[src/rtl/config_loader_pkg.sv]
// Shared types and constants for the config_loader AXI-lite write master.
// Word order in layer_desc_t matches the order the words are written.
package config_loader_pkg;

  localparam int ADDR_WIDTH  = 32;
  localparam int DATA_WIDTH  = 32;
  localparam int EPOCH_WIDTH = 8;
  localparam int CFG_WORDS   = 4;
  localparam int WORD_IDX_W  = $clog2(CFG_WORDS);

  localparam logic [1:0] AXI_RESP_OKAY = 2'b00;
  localparam logic [3:0] WSTRB_ALL     = 4'hF;

  typedef struct packed {
    logic [31:0] compute_cycles;
    logic [31:0] config_bits;
    logic [31:0] pointer_walks;
    logic [31:0] data_size;
  } layer_desc_t;

  typedef enum logic [1:0] {
    WR_IDLE,
    WR_SEND,
    WR_RESP
  } wr_state_e;

  typedef enum logic {
    SEQ_IDLE,
    SEQ_RUN
  } seq_state_e;

  function automatic logic [DATA_WIDTH-1:0] desc_word(input layer_desc_t d,
                                                      input logic [WORD_IDX_W-1:0] idx);
    logic [DATA_WIDTH-1:0] w;
    case (idx)
      2'd0:    w = d.compute_cycles;
      2'd1:    w = d.config_bits;
      2'd2:    w = d.pointer_walks;
      default: w = d.data_size;
    endcase
    return w;
  endfunction

  function automatic logic [ADDR_WIDTH-1:0] word_addr(input logic [ADDR_WIDTH-1:0] base,
                                                      input logic [WORD_IDX_W-1:0] idx);
    return base + ADDR_WIDTH'({idx, 2'b00});
  endfunction

endpackage

[src/rtl/config_loader_if.sv]
// Descriptor stream plus AXI-lite write channels seen by config_loader.
// master = loader side, slave = descriptor source and AXI target side.
interface config_loader_if;
  import config_loader_pkg::*;

  logic                  desc_valid;
  logic                  desc_ready;
  layer_desc_t           desc;

  logic [ADDR_WIDTH-1:0] m_axi_awaddr;
  logic                  m_axi_awvalid;
  logic                  m_axi_awready;
  logic [DATA_WIDTH-1:0] m_axi_wdata;
  logic [3:0]            m_axi_wstrb;
  logic                  m_axi_wvalid;
  logic                  m_axi_wready;
  logic [1:0]            m_axi_bresp;
  logic                  m_axi_bvalid;
  logic                  m_axi_bready;

  modport master (
    input  desc_valid,
    input  desc,
    output desc_ready,
    output m_axi_awaddr,
    output m_axi_awvalid,
    input  m_axi_awready,
    output m_axi_wdata,
    output m_axi_wstrb,
    output m_axi_wvalid,
    input  m_axi_wready,
    input  m_axi_bresp,
    input  m_axi_bvalid,
    output m_axi_bready
  );

  modport slave (
    output desc_valid,
    output desc,
    input  desc_ready,
    input  m_axi_awaddr,
    input  m_axi_awvalid,
    output m_axi_awready,
    input  m_axi_wdata,
    input  m_axi_wstrb,
    input  m_axi_wvalid,
    output m_axi_wready,
    output m_axi_bresp,
    output m_axi_bvalid,
    input  m_axi_bready
  );

endinterface

[src/rtl/config_loader_axil_single_write.sv]
// One AXI-lite write (AW + W in any order, then B) per start pulse.
// A start accepted together with the B handshake chains straight into the next write.
module config_loader_axil_single_write
  import config_loader_pkg::*;
(
  input  logic                  clk,
  input  logic                  rst_n,
  input  logic                  start_i,
  input  logic [ADDR_WIDTH-1:0] addr_i,
  input  logic [DATA_WIDTH-1:0] data_i,
  output logic [ADDR_WIDTH-1:0] awaddr_o,
  output logic                  awvalid_o,
  input  logic                  awready_i,
  output logic [DATA_WIDTH-1:0] wdata_o,
  output logic [3:0]            wstrb_o,
  output logic                  wvalid_o,
  input  logic                  wready_i,
  input  logic [1:0]            bresp_i,
  input  logic                  bvalid_i,
  output logic                  bready_o,
  output logic                  w_hs_o,
  output logic                  done_o,
  output logic                  err_o
);

  wr_state_e             state_q, state_d;
  logic                  awvalid_q, awvalid_d;
  logic                  wvalid_q, wvalid_d;
  logic                  aw_done_q, aw_done_d;
  logic                  w_done_q, w_done_d;
  logic [ADDR_WIDTH-1:0] addr_q, addr_d;
  logic [DATA_WIDTH-1:0] data_q, data_d;

  logic aw_hs;
  logic w_hs;
  logic load;

  assign aw_hs = awvalid_q && awready_i;
  assign w_hs  = wvalid_q && wready_i;
  assign load  = start_i && ((state_q == WR_IDLE) || ((state_q == WR_RESP) && bvalid_i));

  always_ff @(posedge clk or negedge rst_n) begin
    if (!rst_n) begin
      state_q <= WR_IDLE;
    end else begin
      state_q <= state_d;
    end
  end

  // Same-cycle handshakes count, so AW and W may both complete on one edge.
  always_comb begin
    state_d = state_q;
    unique case (state_q)
      WR_IDLE: if (start_i) state_d = WR_SEND;
      WR_SEND: if ((aw_done_q || aw_hs) && (w_done_q || w_hs)) state_d = WR_RESP;
      WR_RESP: if (bvalid_i) state_d = start_i ? WR_SEND : WR_IDLE;
      default: state_d = WR_IDLE;
    endcase
  end

  always_comb begin
    awvalid_d = awvalid_q;
    wvalid_d  = wvalid_q;
    aw_done_d = aw_done_q;
    w_done_d  = w_done_q;
    addr_d    = addr_q;
    data_d    = data_q;
    if (load) begin
      awvalid_d = 1'b1;
      wvalid_d  = 1'b1;
      addr_d    = addr_i;
      data_d    = data_i;
    end
    if (aw_hs) begin
      awvalid_d = 1'b0;
      aw_done_d = 1'b1;
    end
    if (w_hs) begin
      wvalid_d = 1'b0;
      w_done_d = 1'b1;
    end
    if ((state_q == WR_SEND) && (state_d == WR_RESP)) begin
      aw_done_d = 1'b0;
      w_done_d  = 1'b0;
    end
  end

  always_ff @(posedge clk or negedge rst_n) begin
    if (!rst_n) begin
      awvalid_q <= 1'b0;
      wvalid_q  <= 1'b0;
      aw_done_q <= 1'b0;
      w_done_q  <= 1'b0;
      addr_q    <= '0;
      data_q    <= '0;
    end else begin
      awvalid_q <= awvalid_d;
      wvalid_q  <= wvalid_d;
      aw_done_q <= aw_done_d;
      w_done_q  <= w_done_d;
      addr_q    <= addr_d;
      data_q    <= data_d;
    end
  end

  always_comb begin
    awaddr_o  = addr_q;
    awvalid_o = awvalid_q;
    wdata_o   = data_q;
    wstrb_o   = WSTRB_ALL;
    wvalid_o  = wvalid_q;
    bready_o  = (state_q == WR_RESP);
    w_hs_o    = w_hs;
    done_o    = (state_q == WR_RESP) && bvalid_i;
    err_o     = (state_q == WR_RESP) && bvalid_i && (bresp_i != AXI_RESP_OKAY);
  end

endmodule

[src/rtl/config_loader.sv]
// Sequences the four config words of a layer descriptor onto AXI-lite, then
// waits for config_manager's epoch to move before accepting the next layer.
module config_loader
  import config_loader_pkg::*;
#(
  parameter logic [ADDR_WIDTH-1:0] BASE_ADDR    = '0,
  parameter int                    MAX_LAYERS_W = 16
) (
  input  logic                     clk,
  input  logic                     rst_n,
  config_loader_if.master          bus,
  input  logic [EPOCH_WIDTH-1:0]   current_epoch,
  output logic                     busy,
  output logic                     flip_pending,
  output logic                     resp_err,
  output logic [MAX_LAYERS_W-1:0]  layers_done
);

  seq_state_e              state_q, state_d;
  layer_desc_t             desc_q, desc_d;
  logic [WORD_IDX_W-1:0]   word_idx_q, word_idx_d;
  logic                    flip_pending_q, flip_pending_d;
  logic [EPOCH_WIDTH-1:0]  epoch_snap_q, epoch_snap_d;
  logic                    resp_err_q, resp_err_d;
  logic [MAX_LAYERS_W-1:0] layers_done_q, layers_done_d;
  logic                    armed_q;

  logic                    desc_ready;
  logic                    desc_hs;
  logic                    last_word;
  logic [WORD_IDX_W-1:0]   next_idx;
  logic                    epoch_flip;
  logic                    wr_start;
  logic [ADDR_WIDTH-1:0]   wr_addr;
  logic [DATA_WIDTH-1:0]   wr_data;
  logic                    wr_w_hs;
  logic                    wr_done;
  logic                    wr_err;

  assign desc_hs    = bus.desc_valid && desc_ready;
  assign last_word  = (word_idx_q == WORD_IDX_W'(CFG_WORDS - 1));
  assign next_idx   = word_idx_q + WORD_IDX_W'(1);
  assign epoch_flip = flip_pending_q && (current_epoch != epoch_snap_q);

  always_ff @(posedge clk or negedge rst_n) begin
    if (!rst_n) begin
      state_q <= SEQ_IDLE;
    end else begin
      state_q <= state_d;
    end
  end

  always_comb begin
    state_d = state_q;
    unique case (state_q)
      SEQ_IDLE: if (desc_hs) state_d = SEQ_RUN;
      SEQ_RUN:  if (wr_done && last_word) state_d = SEQ_IDLE;
      default:  state_d = SEQ_IDLE;
    endcase
  end

  // Word 0 comes straight from the bus so AW/W rise one cycle after acceptance.
  always_comb begin
    desc_ready = armed_q && (state_q == SEQ_IDLE) && !flip_pending_q;
    busy       = (state_q != SEQ_IDLE) || flip_pending_q;
    wr_start   = desc_hs || ((state_q == SEQ_RUN) && wr_done && !last_word);
    if (desc_hs) begin
      wr_addr = BASE_ADDR;
      wr_data = bus.desc.compute_cycles;
    end else begin
      wr_addr = word_addr(BASE_ADDR, next_idx);
      wr_data = desc_word(desc_q, next_idx);
    end
  end

  always_comb begin
    desc_d         = desc_q;
    word_idx_d     = word_idx_q;
    flip_pending_d = flip_pending_q;
    epoch_snap_d   = epoch_snap_q;
    resp_err_d     = resp_err_q || wr_err;
    layers_done_d  = layers_done_q;
    if (desc_hs) begin
      desc_d     = bus.desc;
      word_idx_d = '0;
    end else if ((state_q == SEQ_RUN) && wr_done) begin
      word_idx_d = last_word ? '0 : next_idx;
    end
    // Snapshot on the last W: config_manager cannot flip before it sees that word.
    if ((state_q == SEQ_RUN) && wr_w_hs && last_word) begin
      epoch_snap_d = current_epoch;
    end
    if (epoch_flip) begin
      flip_pending_d = 1'b0;
      layers_done_d  = layers_done_q + MAX_LAYERS_W'(1);
    end
    if ((state_q == SEQ_RUN) && wr_done && last_word) begin
      flip_pending_d = 1'b1;
    end
  end

  always_ff @(posedge clk or negedge rst_n) begin
    if (!rst_n) begin
      desc_q         <= '0;
      word_idx_q     <= '0;
      flip_pending_q <= 1'b0;
      epoch_snap_q   <= '0;
      resp_err_q     <= 1'b0;
      layers_done_q  <= '0;
      armed_q        <= 1'b0;
    end else begin
      desc_q         <= desc_d;
      word_idx_q     <= word_idx_d;
      flip_pending_q <= flip_pending_d;
      epoch_snap_q   <= epoch_snap_d;
      resp_err_q     <= resp_err_d;
      layers_done_q  <= layers_done_d;
      armed_q        <= 1'b1;
    end
  end

  assign bus.desc_ready = desc_ready;
  assign flip_pending   = flip_pending_q;
  assign resp_err       = resp_err_q;
  assign layers_done    = layers_done_q;

  config_loader_axil_single_write u_wr (
    .clk       (clk),
    .rst_n     (rst_n),
    .start_i   (wr_start),
    .addr_i    (wr_addr),
    .data_i    (wr_data),
    .awaddr_o  (bus.m_axi_awaddr),
    .awvalid_o (bus.m_axi_awvalid),
    .awready_i (bus.m_axi_awready),
    .wdata_o   (bus.m_axi_wdata),
    .wstrb_o   (bus.m_axi_wstrb),
    .wvalid_o  (bus.m_axi_wvalid),
    .wready_i  (bus.m_axi_wready),
    .bresp_i   (bus.m_axi_bresp),
    .bvalid_i  (bus.m_axi_bvalid),
    .bready_o  (bus.m_axi_bready),
    .w_hs_o    (wr_w_hs),
    .done_o    (wr_done),
    .err_o     (wr_err)
  );

endmodule

[src/flat_wrapper.sv]
// flat-port wrapper written by rule: the top's interface ports become plain ports
module config_loader_flat import config_loader_pkg::*;
#(
  parameter logic [ADDR_WIDTH-1:0] BASE_ADDR    = '0,
  parameter int                    MAX_LAYERS_W = 16
)
  (clk, rst_n, current_epoch, busy, flip_pending, resp_err, layers_done, bus_desc_valid, bus_desc, bus_desc_ready, bus_m_axi_awaddr, bus_m_axi_awvalid, bus_m_axi_awready, bus_m_axi_wdata, bus_m_axi_wstrb, bus_m_axi_wvalid, bus_m_axi_wready, bus_m_axi_bresp, bus_m_axi_bvalid, bus_m_axi_bready);
  config_loader_if bus_i ();
  input  logic clk;
  input  logic rst_n;
  input  logic [EPOCH_WIDTH-1:0] current_epoch;
  output logic busy;
  output logic flip_pending;
  output logic resp_err;
  output logic [MAX_LAYERS_W-1:0] layers_done;
  input wire logic [$bits(bus_i.desc_valid)-1:0] bus_desc_valid;
  input wire logic [$bits(bus_i.desc)-1:0] bus_desc;
  output wire logic [$bits(bus_i.desc_ready)-1:0] bus_desc_ready;
  output wire logic [$bits(bus_i.m_axi_awaddr)-1:0] bus_m_axi_awaddr;
  output wire logic [$bits(bus_i.m_axi_awvalid)-1:0] bus_m_axi_awvalid;
  input wire logic [$bits(bus_i.m_axi_awready)-1:0] bus_m_axi_awready;
  output wire logic [$bits(bus_i.m_axi_wdata)-1:0] bus_m_axi_wdata;
  output wire logic [$bits(bus_i.m_axi_wstrb)-1:0] bus_m_axi_wstrb;
  output wire logic [$bits(bus_i.m_axi_wvalid)-1:0] bus_m_axi_wvalid;
  input wire logic [$bits(bus_i.m_axi_wready)-1:0] bus_m_axi_wready;
  input wire logic [$bits(bus_i.m_axi_bresp)-1:0] bus_m_axi_bresp;
  input wire logic [$bits(bus_i.m_axi_bvalid)-1:0] bus_m_axi_bvalid;
  output wire logic [$bits(bus_i.m_axi_bready)-1:0] bus_m_axi_bready;
  assign bus_i.desc_valid = bus_desc_valid;
  assign bus_i.desc = bus_desc;
  assign bus_desc_ready = bus_i.desc_ready;
  assign bus_m_axi_awaddr = bus_i.m_axi_awaddr;
  assign bus_m_axi_awvalid = bus_i.m_axi_awvalid;
  assign bus_i.m_axi_awready = bus_m_axi_awready;
  assign bus_m_axi_wdata = bus_i.m_axi_wdata;
  assign bus_m_axi_wstrb = bus_i.m_axi_wstrb;
  assign bus_m_axi_wvalid = bus_i.m_axi_wvalid;
  assign bus_i.m_axi_wready = bus_m_axi_wready;
  assign bus_i.m_axi_bresp = bus_m_axi_bresp;
  assign bus_i.m_axi_bvalid = bus_m_axi_bvalid;
  assign bus_m_axi_bready = bus_i.m_axi_bready;
  config_loader #(.BASE_ADDR(BASE_ADDR), .MAX_LAYERS_W(MAX_LAYERS_W)) u_core (.clk(clk), .rst_n(rst_n), .bus(bus_i), .current_epoch(current_epoch), .busy(busy), .flip_pending(flip_pending), .resp_err(resp_err), .layers_done(layers_done));
endmodule
[config.mk]
export PLATFORM = ihp-sg13g2
export DESIGN_NAME = config_loader_flat
export DESIGN_NICKNAME = d
export VERILOG_FILES = /design/src/rtl/config_loader_pkg.sv /design/src/rtl/config_loader_if.sv /design/src/rtl/config_loader_axil_single_write.sv /design/src/rtl/config_loader.sv /design/src/flat_wrapper.sv
export SDC_FILE = /design/constraint.sdc
export NUM_CORES = 1
export LEC_CHECK = 0
export BUFFER_PORTS_ARGS = -buffer_cell sg13g2_buf_2
export CAP_MARGIN = 20
export CORE_MARGIN = 25
export CORE_UTILIZATION = 49
export CTS_CLUSTER_SIZE = 5
export DETAILED_ROUTE_END_ITERATION = 7
export PLACE_DENSITY = 0.78
export SLEW_MARGIN = 5
export SYNTH_ARGS = -nofsm -noshare
export SYNTH_HDL_FRONTEND = slang
export SYNTH_SLANG_ARGS = --single-unit
[constraint.sdc]
create_clock -name clk -period 1.15 [get_ports clk]
set_clock_uncertainty 0.1 [all_clocks]
set_input_delay 0.0575 -clock clk [delete_from_list [all_inputs] [get_ports clk]]
set_output_delay 0.0575 -clock clk [all_outputs]
set_load 0.05 [all_outputs]
==> flow_summary_export.csv, run 1 <==
group,metric,value,unit
outcome,outcome,"finished, violations left",
sta,slew_violations,0,
place,port_buffers,200,
cts,cts-root-buf,"buf_8",
worst_setup_path,start_kind,"flip-flop",
pwr,total_leakage_power,0.791,uW
pwr,vdd_drop_max,0.0145,V
floorplanning,n_tap_cell,0,
pwr,p_int,22800,uW
floorplanning,rows,47,
detailed_routing,drtPass1Iterations,4,
place,placed_cells,980,
cells_and_area,drive_gt1_share,35.3,%
sta,setup_slack,-77.5,ps
cells_and_area,area_delta_synth_final,47.9,%
pwr,combPwrFrac,30.5,%
cts,cts_tree,"built",
detailed_routing,detail_route.vias_per_cell,5.89,
pwr,netSwitchingFraction,24.7,%
worst_setup_path,crit_type,"flip-flop to flip-flop",
worst_setup_path,crit_family,"simple AND/OR/NAND/NOR gates",
detailed_routing,wl_metal2,23200,um
cts,cts_sinks,198,
sta,hold_violations,0,
synth,synthXorXnorAreaFrac,2.23,%
place,place_congestion,0.614,
sta,rsz0062_at_grt,"true",
detailed_routing,drt_iter0_drc,471,
detailed_routing,wl_metal3,16900,um
detailed_routing,route.metal4.wl,954,um
floorplanning,die_x,232,um
worst_setup_path,max_stage_delay,190,ps
cts,cts_buffer_depth,3,
floorplanning,initial_core_util,50.4,%
cts,clk_latency,370,ps
cts,clk_pin_slew,30,ps
global_routing,grt_max_degree,17,
cells_and_area,n_fill_cell,1153,
global_routing,grt_usage,9.85,%
pwr,powerDensity,1260,nW/um^2
synth,synth_compound_area_share,4.37,%
sta,period_needed,1230,ps
sta,period_share,107,%
sta,slew_headroom,90.7,%
worst_hold_path,min_path_type,"primary input to flip-flop",
sta,drv_fanout,1,
cts,cts_inserted_buffers,49,
sta,fmax,815,MHz
worst_setup_path,cp_num_buf_inv,1,
floorplanning,fp.dieH,232,um
worst_setup_path,worstPathArrival,1370,ps
synth,yosysSeqAreaShare,59.5,%
synth,synth_comb_area_leader,"multiplexers",
synth,syn_area_per_cell,23.9,um^2
detailed_routing,antenna_left,0,
worst_setup_path,crit_fanout,5,
cts,h-tree-depth,5,
pwr,switchingPower,7500,uW
synth,ys_ff_latch,198,
place,dpl.hpwl,27500,um
global_routing,grt_pass1_vias,7538,
synth,synthSimpleGateAreaFrac,6.60,%
synth,synth_area,16300,um^2
synth,synth_cell_types,30,
run,drv_cap,0,
global_routing,grt_pass1_wl,59900,um
pwr,clockPowerShare,20.7,%
worst_setup_path,required,1300,ps
floorplanning,design.die.area,54000,um^2
synth,netlist_instances,682,
global_routing,antenna_found_initial,0,
detailed_routing,routed_wirelength,41100,um
detailed_routing,drcViolationCount,0,
cells_and_area,final_cells,1199,
sta,setup_violations,100,
cells_and_area,fin_nets,1338,
pwr,p_seq_share,48.8,%
worst_setup_path,crit_chain,"and4_1 > nand4_1 > or2_2 > buf_1 > nor4_2 > xor2_1",
worst_setup_path,slowest_stage,"or2_2",
global_routing,grt_overflow,0,
floorplanning,coreArea,32300,um^2
synth,yosysWarningCount,1,
cells_and_area,diodes,0,
outcome,violations,"fanout limit, setup timing",
synth,synth_mux_area_share,22.7,%
detailed_routing,wl_per_cell,34.3,um
floorplanning,ioPinCount,235,
sta,worstMarginPinSlew,233,ps
detailed_routing,num_vias,7063,
pwr,p_total,30300,uW
worst_setup_path,cp-end-kind,"flip-flop",
## flip-flops by register name (all words and copies together), names as in the netlist
name and flops:
u_core.desc_q 128, u_core.u_wr.wdata_o 32, u_core.layers_done 16, u_core.epoch_snap_q 8
u_core.u_wr.awaddr_o 2, u_core.u_wr.state_q 2, u_core.word_idx_q 2, u_core.armed_q 1
u_core.flip_pending 1, u_core.resp_err 1, u_core.state_q 1, u_core.u_wr.aw_done_q 1
u_core.u_wr.awvalid_o 1, u_core.u_wr.w_done_q 1, u_core.u_wr.wvalid_o 1
## cell usage in the layout (no fill, tap or decap), types with 2 or more instances in the layout
cell type      synthesis  final
buf_2                 22    235
dfrbpq_1             198    190
dlygate4sd3_1          0    143
mux2_1               137    137
buf_1                 48     71
buf_8                  2     63
a21oi_1               66     43
and2_1                35     33
nor2_2                 1     32
mux4_1                32     32
tielo                  1     30
buf_16                 0     24
a21oi_2                0     23
buf_4                  6     20
xor2_1                18     18
nor2_1                44     13
inv_1                  7     12
nand3_1                8      8
dfrbpq_2               0      8
o21ai_1                7      7
nor4_2                 0      7
xnor2_1                7      7
nand2_1                8      6
nand4_1                6      6
nand2b_1               5      5
tiehi                  1      5
nor3_1                 5      4
and2_2                 0      2
a21o_1                 2      2
or2_2                  0      2
nand2_2                0      2
## cell usage after synthesis
| cell type | count | share of area (%) |
|---|---|---|
| buf_8 | 2 | 0.29 |
| nand3_1 | 8 | 0.45 |
| buf_2 | 22 | 1.2 |
| and2_1 | 35 | 1.9 |
| tielo | 1 | 0.045 |
| xor2_1 | 18 | 1.6 |
| a221oi_1 | 1 | 0.089 |
| a21oi_1 | 66 | 3.7 |
| a21o_1 | 2 | 0.16 |
| a22oi_1 | 1 | 0.067 |
| nand2_1 | 8 | 0.36 |
| inv_2 | 1 | 0.045 |
| mux4_1 | 32 | 7.5 |
| buf_1 | 48 | 2.1 |
| o21ai_1 | 7 | 0.39 |
| xnor2_1 | 7 | 0.62 |
| inv_1 | 7 | 0.23 |
| buf_4 | 6 | 0.53 |
| and4_1 | 2 | 0.18 |
| mux2_1 | 137 | 15 |
| nor3_1 | 5 | 0.28 |
| tiehi | 1 | 0.045 |
| nor2_1 | 44 | 2.0 |
| nand2b_1 | 5 | 0.28 |
| or2_1 | 2 | 0.11 |
| dfrbpq_1 | 198 | 60 |
| nor2_2 | 1 | 0.067 |
| nor4_1 | 7 | 0.47 |
| nor2b_1 | 2 | 0.11 |
| nand4_1 | 6 | 0.40 |
## power groups by stage
stage | combinational (uW) | sequential, uW | clock, uW
final | 9250 | 14800 | 6280
after global routing | 9850 | 15000 | 6590
after CTS | 8790 | 14700 | 6270
after detailed placement | 7760 | 14800 | 0
after global placement | 7630 | 14700 | 0
after floorplan | 4780 | 15400 | 0
## logic make-up after synthesis
group / Yosys count
flops: 198
other cells: 2
xor+xnor: 25
compound gates: 77
simple gates: 125
buf+inv: 86
mux: 169
## stage by stage
stage	setup slack (ps)	hold WS (ps)	TNS (ps)	cell area, um^2	utilization [%]
after floorplan	-159	54.5	-11890	16800	-
after global placement	-31.4	150	-801	19300	59.7
after detailed placement	-186	150	-5180	19300	59.7
after CTS	-85.2	111	-5210	23800	73.6
after global routing	-138	101	-12990	24100	74.6
final	-77.5	134	-3080	24100	74.6
## per-layer routing
layer	track usage, %	vias to the layer above	share of wire, %
Metal5	0	-	0
Metal4	0.305	0	2.3
Metal3	14.5	136	41
Metal2	25.8	3342	56
Metal1	-	3585	-
## area by class of cell
| class | instances | area [um^2] | share of cell area [%] |
|---|---|---|---|
| clock inverter | 6 | 32.7 | 0.135 |
| sequential | 198 | 9710 | 40.3 |
| clock buffer | 50 | 1510 | 6.27 |
| inverter | 8 | 58.1 | 0.241 |
| timing repair buffer | 506 | 6340 | 26.3 |
| multi-input combinational | 396 | 6200 | 25.7 |
| tie | 35 | 254 | 1.05 |
## final timing paths
check	startpoint	endpoint	slack (ps)	cells past startpoint
worst max-delay path	u_core.layers_done[4]	u_core.layers_done[12]	-80	6
worst max register to register	u_core.layers_done[4]	u_core.layers_done[12]	-80	6
max in group asynchronous	rst_n	u_core.u_wr.wdata_o[4]	260	4
worst min register to register	u_core.layers_done[15]	u_core.layers_done[15]	180	1
min in group asynchronous	rst_n	u_core.desc_q[108]	350	3
worst min-delay path	bus_desc[1]	u_core.desc_q[1]	130	3
## worst register-to-register path: cells and delay by family, from the launching register on
kind	cells	stage delay, ps
flops	1	180
xor+xnor	1	130
simple gates	4	600
buf+inv	1	90
## what timing repair did
action | CTS | global route
pin swaps | 8 | 11
endpoints found under the hold margin | 190 | 0
hold buffers | 143 | 0
endpoints found under the setup margin | 138 | 178
gates resized for setup | 76 | 47
setup buffers | 10 | 11
Power figures use the tool's default switching activity.
==> run 2, diff against run 1 <==
Settings changed: ABC_AREA set to 1, PLACE_DENSITY 0.78 to 0.79.
==> run 2 against run 1 <==
Net effect: the flow still finishes with violations (fanout limit, setup timing); synthesized cell count increased by 17%; maximum frequency decreased by 11%; synthesized area decreased by 1.6%; critical endpoint is now u_core.u_wr.wdata_o[18]; highest routed layer is now Metal5; largest power group unchanged; first-iteration DRC count increased by 23%.
==> flow_summary_export.csv, run 2 <==
group,metric,value,unit
detailed_routing,routed_wirelength,45000,um
detailed_routing,antenna_left,0,
cells_and_area,mostFrequentLayoutCells,"buf_2 (232), dfrbpq_1 (189), dlygate4sd3_1 (143)",
worst_setup_path,cp-end-kind,"flip-flop",
detailed_routing,drtPass1Iterations,5,
outcome,outcome,"finished, violations left",
detailed_routing,num_vias,8075,
cells_and_area,final_common_cell,"buf_2",
cells_and_area,n_fill_cell,1166,
synth,synth_most_common_cell,"dfrbpq_1",
sta,slew_headroom,90.3,%
synth,synth-main-ff-cell,"dfrbpq_1",
global_routing,grt_pass1_vias,8308,
synth,synthTopCellsByCount,"dfrbpq_1 (198), mux2_1 (102), inv_1 (88), o21ai_1 (73), a22oi_1 (66)",
detailed_routing,route.metal4.wl,2370,um
pwr,vdd_drop_max,0.0132,V
synth,synthSimpleGateAreaFrac,5.25,%
global_routing,grt_usage,10.8,%
worst_setup_path,worstPathArrival,1510,ps
detailed_routing,drcViolationCount,0,
cells_and_area,area_delta_synth_final,49.5,%
synth,synth_mux_area_share,11.5,%
synth,synth_comb_area_leader,"compound AO/OA/AOI/OAI gates",
sta,setup_slack,-237,ps
pwr,p_total,28400,uW
cells_and_area,utilization,74.9,%
worst_hold_path,min_path_type,"primary input to flip-flop",
cts,cts-root-buf,"buf_8",
cells_and_area,top_register,"u_core.desc_q",
global_routing,grt_max_degree,17,
sta,drv_fanout,1,
detailed_routing,wl_per_cell,33.8,um
global_routing,grt_overflow,0,
sta,fmax,721,MHz
place,dpl.hpwl,29600,um
cts,cts_buffer_depth,3,
detailed_routing,drt_iter0_drc,577,
detailed_routing,detail_route.vias_per_cell,6.06,
cells_and_area,largest_register_ffs,128,
pwr,powerDensity,1180,nW/um^2
cts,clk_pin_slew,30,ps
floorplanning,die_x,231,um
synth,synth_area,16000,um^2
detailed_routing,wl_metal2,24800,um
cells_and_area,fin_nets,1470,
sta,setup_violations,135,
cells_and_area,diodes,0,
pwr,total_leakage_power,0.771,uW
cts,cts_sinks,198,
run,drv_cap,0,
worst_setup_path,start_kind,"flip-flop",
floorplanning,fp.dieH,231,um
floorplanning,ioPinCount,235,
sta,slew_violations,0,
synth,ys_ff_latch,198,
cells_and_area,final_cells,1333,
synth,synth_compound_area_share,13.4,%
detailed_routing,wl_metal3,17800,um
place,post-place-ws,-177,ps
cells_and_area,drive_gt1_share,31.7,%
synth,synthTopCellsByArea,"dfrbpq_1 (61%), mux2_1 (12%), a22oi_1 (4.5%)",
cts,cts_tree,"built",
synth,synth_cell_types,29,
synth,yosysSeqAreaShare,60.5,%
sta,hold_violations,0,
cts,cts_inserted_buffers,49,
global_routing,grt_pass1_wl,65600,um
synth,yosysWarningCount,1,
worst_setup_path,crit_fanout,8,
synth,syn_area_per_cell,20.1,um^2
global_routing,antenna_found_initial,0,
synth,synth_top_area_cell,"dfrbpq_1",
floorplanning,n_tap_cell,0,
floorplanning,initial_core_util,50.1,%
sta,period_needed,1390,ps
worst_setup_path,crit_type,"flip-flop to flip-flop",
sta,rsz0062_at_grt,"true",
sta,whs,141,ps
cts,h-tree-depth,5,
sta,worstMarginPinSlew,242,ps
synth,netlist_instances,798,
floorplanning,design.die.area,53300,um^2
outcome,violations,"fanout limit, setup timing",
place,place_congestion,0.544,
floorplanning,rows,47,
synth,synthXorXnorAreaFrac,1.63,%
place,port_buffers,200,
synth,synth_top_area_share,60.5,%
place,placed_cells,1114,
worst_setup_path,required,1280,ps
floorplanning,coreArea,32000,um^2
cts,clk_latency,370,ps
sta,period_share,121,%
==> run 2: cell types whose count changed in the layout (fill, tap and decap cells not counted), sizes merged, moves of 31 or more <==
cell | before | now
a21o | 2 | 33
a22oi | 1 | 66
and2 | 35 | 0
inv | 14 | 97
mux2 | 137 | 102
mux4 | 32 | 0
o21ai | 7 | 73
==> run 2: layer usage <==
layer   vias to the layer above  global-route usage (%)  part of all wire (%)
Metal1                     3891                       -                     -
Metal2                     3861                    28.8                    55
Metal3                      321                    15.3                    40
Metal4                        2                   0.636                   5.3
Metal5                        -                       0                 0.024
==> run 2: worst max-delay path: stages, from the launching register on <==
cell      delay [ps]
dfrbpq_1         180
inv_2             30
nor3_1           150
nand2_1           90
inv_2             50
nor2_2            40
nor4_2           140
buf_2            120
buf_4            120
buf_8             90
o21ai_1           70
o21ai_1           70
==> run 2: repair_timing <==
| action | CTS | global route |
|---|---|---|
| setup endpoints to repair | 180 | 193 |
| endpoints found under the hold margin | 179 | 0 |
| hold buffers | 143 | 0 |
| pin swaps | 8 | 11 |
| resized for setup | 100 | 40 |
| setup buffers | 11 | 12 |
==> run 2: logic make-up after synthesis <==
family / count (synthesis)
compound gates: 210
other cells: 2
buf+inv: 167
simple gates: 101
flops: 198
mux: 102
xor+xnor: 18
==> run 2: final cells by class <==
cell class | count | area [um^2] | area share [%]
multi-input combinational | 431 | 5300 | 22.1
sequential | 198 | 9720 | 40.5
inverter | 91 | 523 | 2.18
timing repair buffer | 520 | 6620 | 27.6
clock buffer | 52 | 1530 | 6.37
clock inverter | 6 | 32.7 | 0.136
tie | 35 | 254 | 1.06
==> run 2: final timing paths <==
kind / startpoint / depth (start not counted) / endpoint / slack, ps
max in group asynchronous: rst_n / 5 / u_core.desc_q[36] / 260
min reg2reg: u_core.u_wr.wdata_o[27] / 2 / u_core.u_wr.wdata_o[27] / 200
max: u_core.u_wr.state_q[1] / 11 / u_core.u_wr.wdata_o[18] / -240
max reg2reg: u_core.u_wr.state_q[1] / 11 / u_core.u_wr.wdata_o[18] / -240
min in group asynchronous: rst_n / 2 / u_core.u_wr.wdata_o[17] / 220
min: bus_desc[66] / 3 / u_core.desc_q[66] / 140
==> run 2: stage by stage <==
| step | TNS [ps] | instance area, um^2 |
|---|---|---|
| after global routing | -22810 | 24000 |
| after global placement | -10200 | 19100 |
| after CTS | -9620 | 23700 |
| final | -10970 | 24000 |
| after detailed placement | -15720 | 19100 |
| after floorplan | -44960 | 16400 |
==> run 2: report_power, final <==
part	switching, uW	internal (uW)	total, uW
Clock	2210	4180	6390
Sequential	1150	13400	14600
Combinational	3830	3620	7450
Total	7190	21200	28400
==> run 3, diff against run 2 <==
Settings changed: SETUP_SLACK_MARGIN set to 0.02.
==> run 3 against run 2 <==
Net effect: the run still ends with fanout limit, setup timing unresolved; sequential power barely moved; first-iteration DRC count is 1.4% higher; total power increased by 2.6%; final cell count rose by 2.6%; non-clock buffer count up 34; worst hold slack improved by 1.2 ps; utilization increased by 4.3 points; via count increased by 4.3%; die area unchanged; wire length is 6.5% higher; combinational power grew 8.5%; clock-buffer cell count unchanged; critical endpoint is now u_core.u_wr.wdata_o[12]; largest cell class unchanged; largest power group unchanged.
==> flow_summary_export.csv, run 3 (same netlist as run 2, synthesis figures left out) <==
group,metric,value,unit
place,post-place-ws,-177,ps
cells_and_area,fin_nets,1504,
global_routing,antenna_found_initial,0,
detailed_routing,wl_per_cell,35.1,um
cts,h-tree-depth,5,
detailed_routing,drt_iter0_drc,585,
worst_hold_path,hp-start,"bus_desc[95]",
sta,slew_headroom,90.4,%
sta,period_share,124,%
place,dpl_cell_area,19100,um^2
run,drv_cap,0,
place,placed_cells,1114,
floorplanning,fp.dieH,231,um
worst_setup_path,worstPathArrival,1570,ps
place,place_congestion,0.544,
cells_and_area,area_delta_synth_final,58.1,%
worst_setup_path,crit_type,"flip-flop to flip-flop",
cells_and_area,multiInputGateArea,5310,um^2
worst_setup_path,r2r-end,"u_core.u_wr.wdata_o[12]",
worst_setup_path,crit_family,"simple AND/OR/NAND/NOR gates",
floorplanning,design.die.area,53300,um^2
cells_and_area,drive_gt1_share,33.1,%
cts,cts_tree,"built",
worst_setup_path,max_stage_delay,190,ps
cells_and_area,mostFrequentLayoutCells,"buf_2 (230), dfrbpq_1 (186), dlygate4sd3_1 (143)",
place,port_buffers,200,
worst_setup_path,slowest_stage,"dfrbpq_2",
worst_setup_path,cp-end-kind,"flip-flop",
floorplanning,n_tap_cell,0,
detailed_routing,antenna_left,0,
worst_hold_path,min_path_cells,3,
floorplanning,rows,47,
cells_and_area,seqCellArea,9720,um^2
sta,setup_violations,180,
sta,hold_violations,0,
detailed_routing,detail_route.vias_per_cell,6.16,
worst_setup_path,rr_worst_depth,12,
global_routing,grt_overflow,0,
sta,fmax,700,MHz
sta,setup_slack,-279,ps
cells_and_area,design_area,25300,um^2
worst_setup_path,crit_fanout,4,
global_routing,grt_pass1_wl,65800,um
sta,drv_fanout,1,
cells_and_area,largest_register_ffs,128,
place,dpl.hpwl,29600,um
pwr,vdd_drop_max,0.0156,V
worst_hold_path,min_path_type,"primary input to flip-flop",
cells_and_area,diodes,0,
cells_and_area,final_cells,1367,
detailed_routing,route.metal4.wl,3310,um
detailed_routing,drtPass1Iterations,4,
cells_and_area,top_register,"u_core.desc_q",
cts,clk_latency,380,ps
cts,cts_inserted_buffers,49,
floorplanning,die_x,231,um
floorplanning,ioPinCount,235,
worst_setup_path,cp_num_buf_inv,5,
worst_setup_path,reg2reg_slack,-280,ps
worst_setup_path,start_kind,"flip-flop",
detailed_routing,routed_wirelength,48000,um
pwr,powerDensity,1150,nW/um^2
global_routing,grt_max_degree,17,
cells_and_area,final_common_cell,"buf_2",
cts,cts_sinks,198,
detailed_routing,wl_metal2,26300,um
cts,clk_pin_slew,30,ps
cells_and_area,utilization,79.3,%
sta,fin_tns_setup,-26600,ps
detailed_routing,drcViolationCount,0,
detailed_routing,num_vias,8419,
outcome,violations,"fanout limit, setup timing",
floorplanning,initial_core_util,50.1,%
pwr,total_leakage_power,0.728,uW
worst_hold_path,min_to,"u_core.desc_q[95]",
worst_setup_path,crit_chain,"nor2_2 > inv_4 > nor2b_2 > nand2_2 > inv_4 > nor2_2 > nor4_2 > buf_4 > buf_8 > buf_8 > o21ai_1 > o21ai_1",
worst_setup_path,r2r-start,"u_core.flip_pending",
sta,rsz0062_at_grt,"true",
cts,cts-root-buf,"buf_8",
detailed_routing,wl_metal3,18400,um
cts,cts_buffer_depth,3,
floorplanning,coreArea,32000,um^2
sta,period_needed,1430,ps
global_routing,grt_pass1_vias,8350,
sta,slew_violations,0,
cells_and_area,n_fill_cell,1016,
sta,worstMarginPinSlew,240,ps
outcome,outcome,"finished, violations left",
global_routing,grt_usage,10.8,%
worst_setup_path,required,1290,ps
-- run 3: report_power, final --
part	total [uW]	internal [uW]	switching, uW
logic	8080	4080	4000
clock network	6430	4180	2250
registers	14600	13400	1210
total	29100	21700	7460
-- run 3: area by class of cell --
class                   instances  area share (%)
clock buffers                  52            6.02
clock inverters                 6           0.129
inverters                      91            2.05
multi-input cells             431            21.0
flip-flops and latches        198            38.4
tie cells                      35            1.00
repair buffers                554            31.5
-- run 3: repair_timing --
item,in CTS,in global routing
hold buffers,143,0
resized for setup,115,114
hold endpoints to repair,180,0
endpoints found under the setup margin,185,195
setup buffers,13,48
pin swaps,9,34
-- run 3: how the worst max path moves through the flow --
stage / startpoint / slack (ps) / to / depth (start not counted)
floorplan: u_core.flip_pending / -350 / u_core.u_wr.awaddr_o[2] / 11
global placement: u_core.u_wr.state_q[1] / -140 / u_core.u_wr.wdata_o[20] / 10
detailed placement: u_core.flip_pending / -180 / u_core.u_wr.wdata_o[30] / 11
CTS: u_core.flip_pending / -190 / u_core.u_wr.wdata_o[18] / 11
global route: u_core.state_q / -330 / u_core.u_wr.wdata_o[6] / 11
finish: u_core.flip_pending / -280 / u_core.u_wr.wdata_o[12] / 12
-- run 3: stage by stage --
| stage | hold slack (ps) | total power (uW) |
|---|---|---|
| after floorplan | 54.5 | 18600 |
| after global placement | 150 | 20700 |
| after detailed placement | 150 | 20900 |
| after CTS | 104 | 27900 |
| after global routing | 101 | 30100 |
| final | 142 | 29100 |
-- run 3: worst reg2reg max path, stage by stage, from the launching register on --
cell and delay (ps):
dfrbpq_2 190, nor2_2 80, inv_4 40, nor2b_2 70, nand2_2 110, inv_4 50, nor2_2 40, nor4_2 180
buf_4 180, buf_8 90, buf_8 70, o21ai_1 60, o21ai_1 60
-- run 3: routing by layer --
metal   share of wire (%)  vias up  track usage [%]
Metal3                 38      374             15.2
Metal5              0.013        -                0
Metal1                  -     3964                -
Metal2                 55     4077             28.9
Metal4                6.9        4            0.676
